[src/rtl/revaluate_controller.sv]
// Top-level sequencer for the revaluate flow: reads each file, loads the state,
// runs NUM_ROUNDS permutation rounds, hands the result to the writer, then signals done.
module revaluate_controller #(
  parameter int unsigned NUM_FILES  = 4,
  parameter int unsigned NUM_ROUNDS = 24,
  parameter int unsigned IDX_W      = 10,
  parameter int unsigned RND_W      = 5
) (
  input  logic             clk,
  input  logic             rst,
  input  logic             start,
  input  logic             abort,
  input  logic             wr_ready,
  output logic             read_file,
  output logic [IDX_W-1:0] file_index,
  output logic             ld_state,
  output logic             round_en,
  output logic [RND_W-1:0] round_idx,
  output logic             write_file,
  output logic             busy,
  output logic             done
);

  typedef enum logic [2:0] {
    S_IDLE,
    S_READ,
    S_LOAD,
    S_ROUND,
    S_WRITE,
    S_NEXT,
    S_DONE
  } state_t;

  localparam logic [RND_W-1:0] LAST_RND  = RND_W'(NUM_ROUNDS - 1);
  localparam logic [IDX_W-1:0] LAST_FILE = IDX_W'(NUM_FILES - 1);

  state_t state, state_nx;
  logic   abort_run;

  assign abort_run = abort && (state != S_IDLE);

  always_ff @(posedge clk or negedge rst) begin
    if (!rst) begin
      state <= S_IDLE;
    end else begin
      state <= state_nx;
    end
  end

  always_comb begin
    state_nx = state;
    if (abort_run) begin
      state_nx = S_IDLE;
    end else begin
      case (state)
        S_IDLE:  if (start && !abort) state_nx = S_READ;
        S_READ:  state_nx = S_LOAD;
        S_LOAD:  state_nx = S_ROUND;
        S_ROUND: if (round_idx == LAST_RND) state_nx = S_WRITE;
        S_WRITE: if (wr_ready) state_nx = S_NEXT;
        S_NEXT:  state_nx = (file_index == LAST_FILE) ? S_DONE : S_READ;
        S_DONE:  state_nx = S_IDLE;
        default: state_nx = S_IDLE;
      endcase
    end
  end

  // Abort clears the round counter but deliberately keeps file_index for inspection.
  always_ff @(posedge clk or negedge rst) begin
    if (!rst) begin
      file_index <= '0;
      round_idx  <= '0;
    end else if (abort_run) begin
      round_idx <= '0;
    end else begin
      case (state)
        S_IDLE:  if (start && !abort) file_index <= '0;
        S_LOAD:  round_idx <= '0;
        S_ROUND: if (round_idx != LAST_RND) round_idx <= round_idx + RND_W'(1);
        S_NEXT:  if (file_index != LAST_FILE) file_index <= file_index + IDX_W'(1);
        default: ;
      endcase
    end
  end

  always_comb begin
    read_file  = 1'b0;
    ld_state   = 1'b0;
    round_en   = 1'b0;
    write_file = 1'b0;
    done       = 1'b0;
    busy       = (state != S_IDLE);
    case (state)
      S_READ:  read_file  = 1'b1;
      S_LOAD:  ld_state   = 1'b1;
      S_ROUND: round_en   = 1'b1;
      S_WRITE: write_file = 1'b1;
      S_DONE:  done       = 1'b1;
      default: ;
    endcase
  end

endmodule

[config.mk]
export PLATFORM = asap7
export DESIGN_NAME = revaluate_controller
export DESIGN_NICKNAME = d
export VERILOG_FILES = /design/src/rtl/revaluate_controller.sv
export SDC_FILE = /design/constraint.sdc
export NUM_CORES = 1
export LEC_CHECK = 0
export BUFFER_PORTS_ARGS = -buffer_cell BUFx2_ASAP7_75t_R
export CAP_MARGIN = 15
export CELL_PAD_IN_SITES_DETAIL_PLACEMENT = 0
export CELL_PAD_IN_SITES_GLOBAL_PLACEMENT = 1
export CORE_MARGIN = 1.2
export CORE_UTILIZATION = 44
export CORNER = TC
export CTS_CLUSTER_SIZE = 10
export DETAILED_ROUTE_END_ITERATION = 8
export PLACE_DENSITY_LB_ADDON = 0.1
export SLEW_MARGIN = 5
export SYNTH_ARGS = -nofsm -noshare
export SYNTH_HDL_FRONTEND = slang
export SYNTH_SLANG_ARGS = --single-unit
[constraint.sdc]
# times in ps, capacitances in fF
create_clock -name clk -period 310 [get_ports clk]
set_clock_uncertainty 10 [all_clocks]
set_input_delay 62 -clock clk [delete_from_list [all_inputs] [get_ports clk]]
set_output_delay 62 -clock clk [all_outputs]
set_load 0.5 [all_outputs]
==> out/results.ini, run 1 <==
[routing]
firstDrtPassIters = 2
via_per_inst = 6.09
drc_errors = 0
ant_nets = 0
drtIter0Drc = 19
wl_per_cell_um = 1.56
wl_um = 364
vias = 1418

[layout]
instances_no_fill = 233
nFillCells = 228
diodes = 0
layout-drive-gt1-share_pct = 33.2
mostFrequentLayoutCells = 28 x BUFx2, 19 x INVx1, 18 x DFFASRHQNx1, 18 x TIEHIx1, 11 x BUFx3
syn_to_final_growth_pct = 24.9
layout_commonest_cell = BUFx2
nets = 193

[pwr]
pwr-share-seq_pct = 33.3
p_sw_share_pct = 38.4
switchingPower_mw = 0.0670
leakage_nw = 18.3
powerDensity_nw_per_um2 = 7680
vdd_ir_drop_max_uv = 2540
clockPowerShare_pct = 24.7
p_int_mw = 0.108
finalPower_mw = 0.175
combPwrFrac_pct = 42.0

[critical_path]
crit_fanout = 10
path_buf_inv = 1
crit_path_start_kind = flop
critPathMaxStageDelay_ps = 87
cp.required_ps = 333
end_kind = flop
critPathArrivalTime_ps = 322
cp_top_family = flip-flops
critPathSlowestCell = DFFASRHQNx1
crit_type = reg2reg
worstPathCellList = BUFx3 > NAND3x1 > AO211x2 > AO21x1 > OR5x1 > NAND2x1

[yosys]
synth_cell_type_count = 31
syn_avg_cell_area_um2 = 0.134
syn_area_um2 = 18.2
syn_inst = 136
ys_ff_latch = 18
ys_warn_count = 1
seq_area_frac_synth_pct = 37.5

[cts]
clock_latency_ps = 46
clock-sinks = 18
cts_tree = built
root_buffer = BUFx2
htreeDepth = 1
cts_buffers = 3
hold_buffers = 0
clkTransAtPathRegs_ps = 33
cts.path.max_buffers = 2

[sta]
period_share_pct = 96.6
finalSetupViolCount = 0
layout_setup_ws_ps = 10.4
rsz0062_at_grt = no
timing.slew.headroom_pct = 74.0
hold_viol = 0
finalMaxSlewViolations = 0
clock.fmax_mhz = 3340
tightest_slew_ps = 83.2
min_period_ps = 300
holdWs_ps = 9.10
setup_tns_ps = 0

[run]
drv_cap = 0

[floorplan]
core_um2 = 39.6
rows = 23
start_util_pct = 46.0
die_h_um = 8.83
die-width_um = 8.83
pin_count = 26
dieArea_um2 = 78.0

[place]
place_congestion = 0.505
placed_cells = 226
hpwl_um = 290
dp_slack_ps = 19.9
place.port_buffers = 25

[global_routing]
grt_use_total_pct = 6.19
grt_max_degree = 19
grt_overflow = 0
grt_pass1_vias = 1399
grt_pass1_wl_um = 624

[status]
status = finished clean

[min_path]
hold_class = in2async

cell type report:
type                            count  area, um^2  share of cell area [%]
Tie cell                           18       0.787                    3.46
Multi-Input combinational cell     91        9.68                    42.6
Inverter                           20       0.933                    4.10
Sequential cell                    18        6.82                    30.0
Timing Repair Buffer               36        2.78                    12.2
Clock buffer                        4       0.394                    1.73
Tap cell                           46        1.34                    5.90
per-stage QoR:
stage	util, %	area [um^2]
after floorplan	-	19.0
final	57.5	22.7
after global placement	55.7	22.0
after global routing	57.5	22.7
after CTS	56.9	22.5
after detailed placement	55.7	22.0
worst register-to-register path, stage by stage (launching register included):
cell,delay [ps]
DFFASRHQNx1,87
BUFx3,31
NAND3x1,13
AO211x2,28
AO21x1,49
OR5x1,57
NAND2x1,13
registers in the layout, indices dropped and copies added, names as in the netlist:
name,flops
round_idx,5
file_index,10
state,3
power groups by stage:
stage	sequential, mW	combinational (mW)	clock (mW)
2_1_floorplan	0.0591	0.0581	0
3_3_place_gp	0.0606	0.0698	0
5_1_grt	0.0588	0.0779	0.0457
6_report	0.0582	0.0733	0.0432
3_5_place_dp	0.0608	0.0705	0
4_1_cts	0.0583	0.0728	0.0446
layer usage:
metal	vias up	global-route usage, %	routed length, um	part of all wire (%)
M7	-	0	0	0
M4	16	1.90	25	6.9
M1	550	-	-	-
M3	67	14.1	196	54
M2	785	11.9	129	35
M6	0	0	0	0
M5	0	1.93	12	3.3
cell families (layout without fill, tap and decap cells):
logic type	after synthesis	after routing	synth area share, %
AO/OA/AOI/OAI	32	32	21.5
XOR/XNOR	3	3	2.64
buffers and inverters	26	60	9.45
flip-flops	18	18	37.5
other	1	18	0.240
AND/OR/NAND/NOR	56	56	28.7
timing repair:
item / 4_1_cts / 5_1_grt
resized for setup: 0 / 1
setup buffers: 1 / 2
endpoints found under the setup margin: 1 / 1
hold endpoints to repair: 0 / 0
final timing paths:
| kind | to | start | cells after the start | slack, ps |
|---|---|---|---|---|
| max | file_index[5] | state[2] | 6 | 10 |
| min reg2reg | file_index[8] | file_index[8] | 2 | 62 |
| min | file_index[6] | rst | 1 | 9 |
| max reg2reg | file_index[5] | state[2] | 6 | 10 |
| min in group clk | state[2] | wr_ready | 3 | 27 |
| max in group asynchronous | file_index[3] | rst | 1 | 256 |
synth_stat cells:
cell type,instances,area [um^2]
AND2x2,6,0.525
AND3x1,9,0.787
AND4x1,3,0.306
AND4x2,2,0.233
AO211x2,1,0.233
AO21x1,9,0.787
AO221x1,1,0.146
AO32x1,1,0.117
AOI211x1,3,0.525
AOI21x1,4,0.467
AOI221x1,1,0.204
AOI22x1,2,0.292
BUFx3,1,0.0875
BUFx4f,1,0.117
BUFx6f,4,0.583
DFFASRHQNx1,18,6.82
INVx1,19,0.831
INVx5,1,0.102
NAND2x1,11,0.962
NAND3x1,1,0.160
NOR2x1,5,0.437
NOR2x2,1,0.146
OA211x2,1,0.117
OA21x2,2,0.204
OAI21x1,7,0.816
OR2x2,4,0.350
OR3x1,8,0.700
OR4x1,5,0.510
OR5x1,1,0.117
TIEHIx1,1,0.0437
XNOR2x2,3,0.481
Power figures use the tool's default switching activity.
==> run 2: changes to the inputs <==
Settings changed: REMOVE_ABC_BUFFERS set to 1.
==> run 2 against run 1 <==
Die area unchanged. Clock power is 30% lower. Cell area fell by 1.5%.
==> out/results.ini, run 2 (synthesis results as in run 1) <==
[routing]
vias = 1384
maxUsedRoutingLayer = M5
drtIter0Drc = 11
ant_nets = 0
wl_um = 348
wl_per_cell_um = 1.51
wl_m2_um = 151
drc_errors = 0
wl_m3_um = 159
firstDrtPassIters = 3
routed-wl-m4_um = 26
via_per_inst = 6.02

[sta]
finalMaxSlewViolations = 0
timing.slew.headroom_pct = 74.9
setup_tns_ps = 0
period_share_pct = 96.2
clock.fmax_mhz = 3350
tightest_slew_ps = 80.3
hold_viol = 0
rsz0062_at_grt = no
finalSetupViolCount = 0
min_period_ps = 298
layout_setup_ws_ps = 11.8

[critical_path]
cp_top_family = flip-flops
crit_type = reg2out
crit_fanout = 14
rrSetupSlack_ps = 21
crit_path_start_kind = flop
crit_cells = 4
r2r-end = file_index[5]
r2r-start = state[0]
critPathSlowestCell = DFFASRHQNx1
worst-r2r-cell-count = 6
path_buf_inv = 2
cp.required_ps = 238
worstPathCellList = BUFx6f > NAND2x1 > NOR2x2 > BUFx2
end_kind = primary output
critPathMaxStageDelay_ps = 68
critPathArrivalTime_ps = 226

[layout]
diodes = 0
layout-drive-gt1-share_pct = 31.5
reg_top3 = file_index x10, round_idx x5, state x3
instances_no_fill = 230
nets = 191
fin_area_um2 = 22.4
largest_reg_flops = 10
top_register = file_index
mostFrequentLayoutCells = 28 x BUFx2, 19 x INVx1, 18 x DFFASRHQNx1, 18 x TIEHIx1, 11 x NAND2x1
syn_to_final_growth_pct = 23.0
layout_commonest_cell = BUFx2
nFillCells = 231

[cts]
hold_buffers = 0
clkTransAtPathRegs_ps = 30
cts_buffers = 3
cts.path.max_buffers = 2
root_buffer = BUFx2
clock_latency_ps = 45
htreeDepth = 1
cts_tree = built
clock-sinks = 18
post_cts_resized = 0

[pwr]
vdd_ir_drop_max_uv = 3130
leakage_nw = 17.8
pwr-share-seq_pct = 36.3
switchingPower_mw = 0.0633
p_sw_share_pct = 39.6
p_int_mw = 0.0964
clockPowerShare_pct = 18.9
finalPower_mw = 0.160
combPwrFrac_pct = 44.8
powerDensity_nw_per_um2 = 7130

[global_routing]
grt_overflow = 0
grt_use_total_pct = 5.83
grt_pass1_wl_um = 583
grt_max_degree = 19
grt_pass1_vias = 1274

[run]
drv_cap = 0

[place]
hpwl_um = 281
placed_cells = 226
place_congestion = 0.493
place.port_buffers = 25
dp_slack_ps = 26.2
dpl_cell_area_um2 = 22.1

[floorplan]
start_util_pct = 46.0
die-width_um = 8.83
rows = 23
die_h_um = 8.83
core_um2 = 39.6
dieArea_um2 = 78.0
pin_count = 26

[min_path]
hold_class = in2async

[status]
status = finished clean

## run 2: cell types whose count changed in the layout (fill, tap and decap cells not counted)
| cell | previous run | this run |
|---|---|---|
| BUFx8 | 1 | 0 |
| NAND2x1 | 10 | 11 |
| BUFx3 | 11 | 8 |
| BUFx6f | 0 | 1 |
| NAND2x2 | 1 | 0 |
## run 2: power by group through the flow
stage / logic (mW) / registers, mW / clock network, mW
final: 0.0716 / 0.0579 / 0.0303
after global routing: 0.0768 / 0.0586 / 0.0337
after CTS: 0.0723 / 0.0580 / 0.0317
after detailed placement: 0.0706 / 0.0601 / 0
after global placement: 0.0706 / 0.0600 / 0
after floorplan: 0.0489 / 0.0624 / 0
## run 2: worst max path at each step
stage | start | end | slack, ps
2_1_floorplan | state[2] | file_index[5] | -12
3_3_place_gp | state[0] | file_index[1] | 29
3_5_place_dp | file_index[0] | file_index[5] | 26
4_1_cts | state[2] | ld_state | 11
5_1_grt | state[2] | ld_state | 1
6_report | state[2] | ld_state | 12
## run 2: layout make-up
type	count	area [um^2]	area share, %
Multi-Input combinational cell	91	9.62	43.0
Sequential cell	18	6.82	30.5
Timing Repair Buffer	34	2.67	11.9
Tap cell	46	1.34	5.99
Inverter	20	0.933	4.17
Tie cell	18	0.787	3.52
Clock buffer	3	0.219	0.977
## run 2: per-stage QoR
step | util, % | hold slack (ps)
after CTS | 56.6 | 10.4
after detailed placement | 55.8 | 63.9
after floorplan | - | 30.8
final | 56.6 | 11.0
after global placement | 55.8 | 62.4
after global routing | 56.6 | 9.56
## run 2: repair_timing
item | 4_1_cts | 5_1_grt
hold endpoints to repair | 0 | 0
setup buffers | 1 | 0
endpoints found under the setup margin | 1 | 0
## run 2: per-layer routing
layer	up-vias	GRT usage (%)
M7	-	0
M3	68	10.8
M6	0	0
M4	14	2.12
M1	545	-
M2	757	13.6
M5	0	1.93
==> run 3: changes to the inputs <==
Settings changed: ABC_AREA set to 1, CORE_UTILIZATION 44 to 45, SETUP_SLACK_MARGIN set to 15.0.
==> run 3 against run 2 <==
Fmax rose by 7.6%. Non-clock buffer count rose by 1. Clock power rose by 4%. Hold slack improved by 0.23 ps. Largest cell class unchanged. Critical path type is now reg2reg. First-iteration DRC count did not move. Core utilization rose by 1.6 points. Synthesized cell count rose by 18%.
==> out/results.ini, run 3 <==
[global_routing]
grt_use_total_pct = 6.10
grt_pass1_vias = 1436
grt_max_degree = 19
grt_overflow = 0
grt_pass1_wl_um = 678

[yosys]
yosysMostFrequentCell = OAI21x1
seq_area_frac_synth_pct = 32.9
synthTopCellsByArea = DFFASRHQNx1 33%, OAI21x1 18%, NAND2x1 6.8%
syn_area_um2 = 20.7
netlist.area_leader.share_pct = 32.9
ys.flop_type = DFFASRHQNx1
synth_cell_type_count = 25
syn_inst = 160
syn_avg_cell_area_um2 = 0.129
yosysTopAreaCell = DFFASRHQNx1
ys_ff_latch = 18
async_flop_share_pct = 100
synthTopCellsByCount = 32 x OAI21x1, 20 x INVx1, 18 x DFFASRHQNx1
ys_warn_count = 1

[cts]
root_buffer = BUFx2
cts_buffers = 3
cts_tree = built
cts.path.max_buffers = 2
clkTransAtPathRegs_ps = 33
clock-sinks = 18
hold_buffers = 0
htreeDepth = 1
post_cts_resized = 0
clock_latency_ps = 46

[layout]
instances_no_fill = 257
largest_reg_flops = 10
top_register = file_index
reg_top3 = file_index x10, round_idx x5, state x3
layout-drive-gt1-share_pct = 26.3
diodes = 0
mostFrequentLayoutCells = 32 x OAI21x1, 28 x BUFx2, 20 x INVx1
layout_commonest_cell = OAI21x1
nets = 216
syn_to_final_growth_pct = 22.0
fin_area_um2 = 25.3

[routing]
vias = 1529
firstDrtPassIters = 2
drc_errors = 0
ant_nets = 0
via_per_inst = 5.95
drtIter0Drc = 11
wl_per_cell_um = 1.56
wl_um = 402

[floorplan]
die_h_um = 9.19
rows = 24
pin_count = 26
die-width_um = 9.19
start_util_pct = 47.7
core_um2 = 43.4
dieArea_um2 = 84.4

[pwr]
clockPowerShare_pct = 12.6
vdd_ir_drop_max_uv = 2290
combPwrFrac_pct = 63.8
p_sw_share_pct = 49.8
p_int_mw = 0.125
switchingPower_mw = 0.124
leakage_nw = 20.2
pwr-share-seq_pct = 23.5
powerDensity_nw_per_um2 = 9880

[critical_path]
critPathArrivalTime_ps = 295
crit_type = reg2reg
crit_path_start_kind = flop
cp.required_ps = 327
crit_fanout = 7
end_kind = flop

[sta]
finalMaxSlewViolations = 0
setup_tns_ps = 0
holdWs_ps = 11.3
finalSetupViolCount = 0
timing.slew.headroom_pct = 74.0
hold_viol = 0
period_share_pct = 89.4
layout_setup_ws_ps = 32.8
min_period_ps = 277
clock.fmax_mhz = 3610
rsz0062_at_grt = no
tightest_slew_ps = 83.3

[min_path]
hold_class = in2async

[place]
hpwl_um = 327
placed_cells = 252
place.port_buffers = 25
dp_slack_ps = 30.3
place_congestion = 0.495
dpl_cell_area_um2 = 24.8

[status]
status = finished clean

[run]
drv_cap = 0

[run 3: cell types whose count changed after synthesis, moves of 4 or more]
cell / delta
OAI21x1: +25
NOR2x1: +9
OR3x1: -6
NAND2x1: +5
OR4x1: -5
NOR3x1: +4
OR2x2: -4
XOR2x2: +4
[run 3: repair_timing]
action | CTS | global route
hold endpoints to repair | 0 | 0
setup endpoints to repair | 4 | 0
setup buffers | 2 | 0
[run 3: path summary, 6_finish.rpt]
check,start,endpoint,slack (ps),depth (start not counted)
min in group clk,wr_ready,state[2],34,4
max in group asynchronous,rst,file_index[0],257,1
hold reg to reg,round_idx[2],round_idx[2],53,1
hold / removal,rst,file_index[1],11,1
setup reg to reg,state[0],file_index[9],33,7
setup / recovery,state[0],file_index[9],33,7
[run 3: area by class of cell]
| cell class | instances | area (um^2) |
|---|---|---|
| tie cells | 18 | 0.787 |
| repair buffers | 35 | 2.81 |
| flip-flops and latches | 18 | 6.82 |
| well taps | 48 | 1.40 |
| clock buffers | 3 | 0.219 |
| fillers | 260 | 18.1 |
| multi-input cells | 109 | 11.9 |
| inverters | 26 | 1.34 |
[run 3: worst max-delay path, stage by stage, from the launching register on]
cell and delay [ps]:
DFFASRHQNx1 69, BUFx6f 26, INVx4 9, AND3x1 38
INVx5 13, AOI21x1 28, OAI21x1 42, OAI21x1 23
[run 3: layer usage]
layer / GRT usage, % / vias to the layer above / routed length, um
M1: - / 599 / -
M2: 14.3 / 838 / 167
M3: 11.8 / 75 / 198
M4: 1.76 / 17 / 26
M5: 1.68 / 0 / 9
M6: 0 / 0 / 0
M7: 0 / - / 0
[run 3: cell families (layout without fill, tap and decap cells)]
logic type      Yosys count  count (layout)  share of synthesized area (%)
compound gates           51              51                           27.3
flops                    18              18                           32.9
other cells               1              18                          0.211
buf+inv                  32              64                           9.50
xor+xnor                  5               5                           3.87
simple gates             53              53                           26.2
[run 3: through the flow]
stage               power, mW  utilization [%]
floorplan               0.180                -
global placement        0.212             57.2
detailed placement      0.213             57.2
CTS                     0.251             58.2
global route            0.262             58.2
finish                  0.250             58.2
[run 3: power groups by stage]
stage | clock network, mW | logic, mW | registers [mW]
2_1_floorplan | 0 | 0.109 | 0.0707
3_3_place_gp | 0 | 0.146 | 0.0658
3_5_place_dp | 0 | 0.147 | 0.0661
4_1_cts | 0.0322 | 0.161 | 0.0587
5_1_grt | 0.0345 | 0.168 | 0.0592
6_report | 0.0316 | 0.159 | 0.0587
